$ cat src/rtl/cordic_pkg.sv
// Shared types and default sizing for the CORDIC iteration sequencer.
package cordic_pkg;

  localparam int unsigned N_ITER_DEF = 9;
  localparam int unsigned IDX_W_DEF  = 5;
  localparam int unsigned CNT_W      = 4;

  typedef enum logic [2:0] {
    IDLE   = 3'd0,
    INIT   = 3'd1,
    SETTLE = 3'd2,
    STEP   = 3'd3,
    DONE   = 3'd4
  } state_e;

endpackage

$ cat src/rtl/cordic_wait_cnt.sv
// Loadable down-counter with zero flag; holds at zero instead of wrapping.
module cordic_wait_cnt
  import cordic_pkg::*;
#(
  parameter int unsigned W = CNT_W
) (
  input  logic         clk,
  input  logic         rst_n,
  input  logic         load,
  input  logic [W-1:0] load_val,
  input  logic         dec,
  output logic [W-1:0] cnt,
  output logic         zero_c
);

  logic [W-1:0] cnt_q;
  logic [W-1:0] cnt_d;

  always_comb begin
    cnt_d = cnt_q;
    if (load) begin
      cnt_d = load_val;
    end else if (dec && (cnt_q != '0)) begin
      cnt_d = cnt_q - W'(1);
    end
  end

  always_ff @(posedge clk or negedge rst_n) begin
    if (!rst_n) begin
      cnt_q <= '0;
    end else begin
      cnt_q <= cnt_d;
    end
  end

  assign cnt    = cnt_q;
  assign zero_c = (cnt_q == '0);

endmodule

$ cat src/rtl/cordic_seq_ctrl.sv
// Iteration sequencer for the CORDIC sin(x) datapath: init pulse, N_ITER step
// enables separated by settle gaps, done/ack handshake. CORDIC_EARLY_TERM_EN
// enables completion as soon as the residual angle reaches zero.
module cordic_seq_ctrl
  import cordic_pkg::*;
#(
  parameter int unsigned N_ITER        = N_ITER_DEF,
  parameter int unsigned IDX_W         = IDX_W_DEF,
  parameter int unsigned SETTLE_CYCLES = 1
) (
  input  logic             clk,
  input  logic             reset,
  input  logic             start,
  input  logic             abort,
  input  logic             z_sign,
  input  logic             z_zero,
  input  logic             done_ack,
  output logic             dp_init,
  output logic             dp_en,
  output logic [IDX_W-1:0] dp_idx,
  output logic             dp_dir,
  output logic             busy,
  output logic             done,
  output logic             done_early
);

  localparam logic [IDX_W-1:0] LAST_IDX   = IDX_W'(N_ITER - 1);
  localparam logic [CNT_W-1:0] SETTLE_RLD = CNT_W'(SETTLE_CYCLES - 1);
  localparam bit               NO_SETTLE  = (SETTLE_CYCLES == 0);

  state_e           state_q, state_d;
  logic [IDX_W-1:0] idx_q, idx_d;
  logic             early_q, early_d;
  logic             cnt_load;
  logic             cnt_dec;
  logic             cnt_zero_c;
  logic [CNT_W-1:0] cnt_unused;

  cordic_wait_cnt #(.W(CNT_W)) u_wait_cnt (
    .clk      (clk),
    .rst_n    (reset),
    .load     (cnt_load),
    .load_val (SETTLE_RLD),
    .dec      (cnt_dec),
    .cnt      (cnt_unused),
    .zero_c   (cnt_zero_c)
  );

`ifndef CORDIC_EARLY_TERM_EN
  logic z_zero_unused;
  assign z_zero_unused = z_zero;
`endif

  // Next-state and datapath sequencing; abort overrides everything at the end.
  always_comb begin
    state_d  = state_q;
    idx_d    = idx_q;
    early_d  = early_q;
    cnt_load = 1'b0;
    cnt_dec  = 1'b0;

    case (state_q)
      IDLE: begin
        if (start) begin
          state_d = INIT;
        end
      end
      INIT: begin
        idx_d = '0;
        if (NO_SETTLE) begin
          state_d = STEP;
        end else begin
          state_d  = SETTLE;
          cnt_load = 1'b1;
        end
      end
      SETTLE: begin
        if (cnt_zero_c) begin
          state_d = STEP;
        end else begin
          cnt_dec = 1'b1;
        end
      end
      STEP: begin
        if (idx_q == LAST_IDX) begin
          state_d = DONE;
`ifdef CORDIC_EARLY_TERM_EN
        end else if (z_zero) begin
          state_d = DONE;
          early_d = 1'b1;
`endif
        end else begin
          idx_d = idx_q + IDX_W'(1);
          if (NO_SETTLE) begin
            state_d = STEP;
          end else begin
            state_d  = SETTLE;
            cnt_load = 1'b1;
          end
        end
      end
      DONE: begin
        if (done_ack) begin
          state_d = IDLE;
          idx_d   = '0;
          early_d = 1'b0;
        end
      end
      default: begin
        state_d = IDLE;
        idx_d   = '0;
        early_d = 1'b0;
      end
    endcase

    if (abort) begin
      state_d  = IDLE;
      idx_d    = '0;
      early_d  = 1'b0;
      cnt_load = 1'b0;
      cnt_dec  = 1'b0;
    end
  end

  always_ff @(posedge clk or negedge reset) begin
    if (!reset) begin
      state_q <= IDLE;
      idx_q   <= '0;
      early_q <= 1'b0;
    end else begin
      state_q <= state_d;
      idx_q   <= idx_d;
      early_q <= early_d;
    end
  end

  // Outputs decode straight from the state flop so reset clears them at once.
  assign dp_init    = (state_q == INIT);
  assign dp_en      = (state_q == STEP);
  assign dp_idx     = idx_q;
  assign dp_dir     = (state_q == STEP) & ~z_sign;
  assign busy       = (state_q != IDLE);
  assign done       = (state_q == DONE);
  assign done_early = early_q & (state_q == DONE);

endmodule

$ cat config.mk
export PLATFORM = asap7
export DESIGN_NAME = cordic_seq_ctrl
export DESIGN_NICKNAME = d
export VERILOG_FILES = /design/src/rtl/cordic_pkg.sv /design/src/rtl/cordic_wait_cnt.sv /design/src/rtl/cordic_seq_ctrl.sv
export SDC_FILE = /design/constraint.sdc
export NUM_CORES = 1
export LEC_CHECK = 0
export BUFFER_PORTS_ARGS = -buffer_cell BUFx2_ASAP7_75t_R
export CORE_MARGIN = 2
export CORE_UTILIZATION = 53
export CORNER = BC
export CTS_CLUSTER_DIAMETER = 50
export DETAILED_ROUTE_END_ITERATION = 7
export PLACE_DENSITY = 0.87
export SKIP_LAST_GASP = 1
export SLEW_MARGIN = 20
export SYNTH_ARGS = -nofsm -noshare
export SYNTH_HDL_FRONTEND = slang
export SYNTH_SLANG_ARGS = --single-unit
$ cat constraint.sdc
# times in ps, capacitances in fF
create_clock -name clk -period 240 [get_ports clk]
set_clock_uncertainty 15 [all_clocks]
set_input_delay 48 -clock clk [delete_from_list [all_inputs] [get_ports clk]]
set_output_delay 48 -clock clk [all_outputs]
set_load 2 [all_outputs]
==> run summary, run 1 <==
Detail Route Antenna Nets: 0
Critical path data required time: 177 ps
Synth warnings: 1
Dominant cell by count in the synthesized netlist: DFFASRHQNx1
Min cycle time layout: 220 ps
IO Count: 18
Via count of the first global-routing pass: 774
Syn avg cell area: 0.135 sq um
Max Freq: 4540 MHz
Postcts setup bufs: 0
Int Pwr: 0.0969 mW
Sequential share of power: 0.431
Clock Latency Late Sink: 30 ps
Yosys top cell area share: 0.415
Cells after Synth: 81
Total CTS buffers: 3
Period utilization: 0.917
# setup viols final: 0
RSZ-0062 raised after global routing: false
Post-synthesis async set-or-reset flop share: 1.00
Sw Share: 0.378
Final design utilization: 0.689
DP HPWL: 173 um
Max Slew Vio Count: 0
#FFs+latches synth: 12
Vias/cell: 5.83
Clock Sinks: 12
First-pass GRT wire length: 344 um
Final Hold Fails: 0
Die Y: 8.55 um
Combinational group share of total power: 0.312
Row count: 16
Share of layout cells above drive strength 1: 0.327
Max-Cap Viols: 0
DRT iter0 DRCs: 51
Pwr Density: 11700 nW/um^2
Least-Margin Pin Slew: 54.0 ps
Setup TNS Final: 0 ps
CP Capture Type: primary output
Worst vdd ir: 4.68 mV
Drt total wl: 211 um
Pin count of the biggest net entering global routing: 13
# DRC: 0
Die footprint: 73.0 sq um
CP Max Fanout: 8
Non-filler instance count after layout: 139
Die X: 8.55 um
Mapped cell area: 11.0 sq um
Synth cell types: 26
Yosys top cell by area: DFFASRHQNx1
Avg WL per Cell: 1.52 um
Placer Congestion: 0.475
Static Leakage: 6.22 nW
Worst hold margin: 3.04 ps
Clock power share: 0.257
Core area: 19.4 sq um
Vias: 810
Status: complete, no violations
Prevailing post-synth register cell: DFFASRHQNx1
HP Class: in -> async
Area contributors post-synth: DFFASRHQNx1 (42%), AND3x1 (8.8%), AO21x1 (5.6%)
CTS tree: done
Reg clk slew, reported paths: 15 ps
Synth cell count leaders: DFFASRHQNx1 (12), AND3x1 (11), INVx1 (11)
DR pass1 iterations: 3
Critical path type: reg -> out
Resize count post-CTS: 0
Seq/Total Area, Yosys: 0.415
Synthesis-to-layout area growth: 21.8%
Total gr overflow: 0
Reg2reg setup slack: 41 ps
Critical path arrival: 157 ps
# nets final: 116
Startpoint types: flip-flop
Initial Utilization: 0.566
H-tree Lvls: 1
Cts hold-fix bufs: 0
Placed cells: 136
Total track usage: 0.0381
Root buffer cell: BUFx2
Slew headroom: 0.831
ANT cells: 0
P_sw: 0.0589 mW
Clock buffer depth: 2
Port bufs: 15
-- cells in the final DEF (no fill, tap or decap), types with 3 or more instances in the layout --
cell type	Yosys	routed
AND3x1	11	11
NOR2x1	6	6
NAND2x1	3	3
TIEHIx1	1	12
BUFx2	1	18
AO21x1	7	7
AND2x2	4	4
AO221x2	3	3
INVx1	11	11
DFFASRHQNx1	12	12
OR4x1	3	3
-- kinds of logic after synthesis --
group,Yosys count,synth area share
other,2,0.00799
and+or+nand+nor,32,0.296
DFF,12,0.415
AOI/OAI and AO/OA,18,0.188
buffers and inverters,17,0.0932
-- area by class of cell --
type                    count  area [sq um]
repair buffers             15          1.09
clock buffers               3         0.219
flip-flops and latches     12          4.55
multi-input cells          50          5.29
fillers                   110          6.02
well taps                  32         0.933
tie cells                  13         0.569
inverters                  14         0.685
-- flip-flops by register name, summed over array words and instances (netlist names) --
signal	flops
state_q	3
u_wait_cnt.cnt	4
dp_idx	5
-- metrics by stage --
step	worst slack [ps]	power (mW)	area [sq um]
after floorplan	53.2	0.109	11.4
after global placement	45.3	0.115	13.1
after detailed placement	44.7	0.117	13.1
after CTS	19.5	0.156	13.3
after global routing	12.8	0.162	13.3
final	19.9	0.156	13.3
-- layer usage --
layer,wire [um],up-vias,track usage,part of all wire
M7,0,-,0,0
M6,0,0,0,0
M5,9,0,0.0165,0.043
M4,19,15,0.0146,0.090
M3,102,59,0.0771,0.48
M2,79,418,0.0778,0.37
M1,-,318,-,-
-- worst paths after layout --
kind                                          end  cells past startpoint               from
worst min-delay path            u_wait_cnt.cnt[0]                      1              reset
worst max-delay path                       dp_dir                      4         state_q[2]
worst min register to register  u_wait_cnt.cnt[3]                      2  u_wait_cnt.cnt[3]
worst max register to register  u_wait_cnt.cnt[0]                      5         state_q[2]
max in group asynchronous              state_q[2]                      1              reset
min in group clk                       state_q[0]                      2              start
-- worst max-delay path: stages (launching register included) --
cell and delay (ps):
DFFASRHQNx1 61, INVx2 15, OR4x1 28, INVx1 7, BUFx2 15
-- power by group through the flow --
stage                     sequential (mW)  clock [mW]  combinational, mW
after CTS                          0.0669      0.0408             0.0487
after detailed placement           0.0682           0             0.0486
after global placement             0.0677           0             0.0478
after floorplan                    0.0645           0             0.0450
final                              0.0671      0.0400             0.0486
after global routing               0.0679      0.0431             0.0511
No activity file was read; power rests on OpenSTA's default activity.
==> run 2, diff against run 1 <==
--- a/config.mk
+++ b/config.mk
@@ -11,6 +11,7 @@
 export CORNER = BC
 export CTS_CLUSTER_DIAMETER = 50
 export DETAILED_ROUTE_END_ITERATION = 7
+export MAX_ROUTING_LAYER = M5
 export PLACE_DENSITY = 0.87
 export SKIP_LAST_GASP = 1
 export SLEW_MARGIN = 20
==> run summary, run 2 (synthesized netlist as in run 1, its figures left out) <==
Routing usage on M4: 0.0175
Period utilization: 0.919
Post-placement worst setup slack: 44.0 ps
Reg clk slew, reported paths: 15 ps
Clock buffer depth: 2
Via count of the first global-routing pass: 753
HP Class: in -> async
Vias/cell: 5.86
Max reg flops: 5
DRT iter0 DRCs: 13
GR Util M2: 0.0833
DR pass1 iterations: 2
# nets final: 116
Fillcell total: 112
Startpoint types: flip-flop
Placer Congestion: 0.494
Placed cells: 136
Die footprint: 73.0 sq um
CTS tree: done
Share of layout cells above drive strength 1: 0.327
Placed instance area: 13.1 sq um
Routed wl M3: 98 um
Detail Route Antenna Nets: 0
Max Slew Vio Count: 0
Static Leakage: 6.22 nW
ANT cells: 0
Initial Utilization: 0.566
Synthesis-to-layout area growth: 21.8%
Non-filler instance count after layout: 139
Final Hold Fails: 0
Drt total wl: 213 um
Row count: 16
First-pass GRT wire length: 347 um
Clock Latency Late Sink: 30 ps
Global-route layer with the greatest usage: M2
CP Max Fanout: 8
Clock Sinks: 12
Cts hold-fix bufs: 0
Vias: 814
Total track usage: 0.0500
Postcts setup bufs: 0
Pin count of the biggest net entering global routing: 13
Max Freq: 4530 MHz
# DRC: 0
RSZ-0062 raised after global routing: false
Setup TNS Final: 0 ps
Root buffer cell: BUFx2
Die X: 8.55 um
Die Y: 8.55 um
Avg WL per Cell: 1.53 um
Critical path type: reg -> out
Fin area: 13.3 sq um
Least-Margin Pin Slew: 53.2 ps
Core area: 19.4 sq um
Total CTS buffers: 3
Slew headroom: 0.834
Critical path arrival: 158 ps
DP HPWL: 170 um
Most frequent cells in the layout: BUFx2 (18), DFFASRHQNx1 (12), TIEHIx1 (12)
Commonest non-fill, non-tap cell in the layout: BUFx2
Worst vdd ir: 4.92 mV
# setup viols final: 0
H-tree Lvls: 1
Status: complete, no violations
CP Capture Type: primary output
WL M2: 75 um
Max-Cap Viols: 0
Total gr overflow: 0
M4 WL: 23 um
IO Count: 18
Min cycle time layout: 221 ps
Critical path data required time: 177 ps
Port bufs: 15
GR Util M3: 0.0679
Final worst slack: 19.5 ps
Resize count post-CTS: 0
Pwr Density: 11700 nW/um^2
[run 2: cell counts in the layout (fill, tap and decap cells not counted)]
No cell type changed its count.
[run 2: worst max-delay path, cell delays in order, from the launching register on]
cell	delay, ps
DFFASRHQNx1	62
INVx2	15
OR4x1	28
INVx1	6
BUFx2	15
[run 2: final timing paths]
kind | slack (ps) | cells past startpoint | end | startpoint
min in group clk | 22 | 2 | state_q[0] | start
max reg2reg | 40 | 5 | u_wait_cnt.cnt[0] | state_q[2]
max in group asynchronous | 196 | 1 | state_q[2] | reset
min | 3 | 1 | state_q[0] | reset
max | 19 | 4 | dp_dir | state_q[2]
min reg2reg | 34 | 2 | u_wait_cnt.cnt[3] | u_wait_cnt.cnt[3]
[run 2: cell type report]
type | instances | area, sq um | area share
multi-input cells | 50 | 5.29 | 0.397
clock buffers | 3 | 0.219 | 0.0164
tie cells | 13 | 0.569 | 0.0426
flip-flops and latches | 12 | 4.55 | 0.341
well taps | 32 | 0.933 | 0.0699
repair buffers | 15 | 1.09 | 0.0820
inverters | 14 | 0.685 | 0.0514
[run 2: report_power, final]
| part | internal (mW) | switching, mW | leakage [nW] |
|---|---|---|---|
| clock network | 0.0169 | 0.0231 | 0.130 |
| logic | 0.0239 | 0.0249 | 4.87 |
| registers | 0.0560 | 0.0108 | 1.22 |
[run 2: per-layer routing]
layer	up-vias	part of all wire
M1	318	-
M2	432	0.35
M3	50	0.46
M4	14	0.11
M5	0	0.070
M6	0	0
M7	-	0
[run 2: metrics by stage]
stage | util | total power, mW | hold slack [ps]
finish | 0.689 | 0.156 | 3.39
global route | 0.689 | 0.162 | 2.38
CTS | 0.689 | 0.156 | 3.50
detailed placement | 0.678 | 0.117 | 33.1
global placement | 0.678 | 0.115 | 32.8
floorplan | - | 0.109 | 16.1
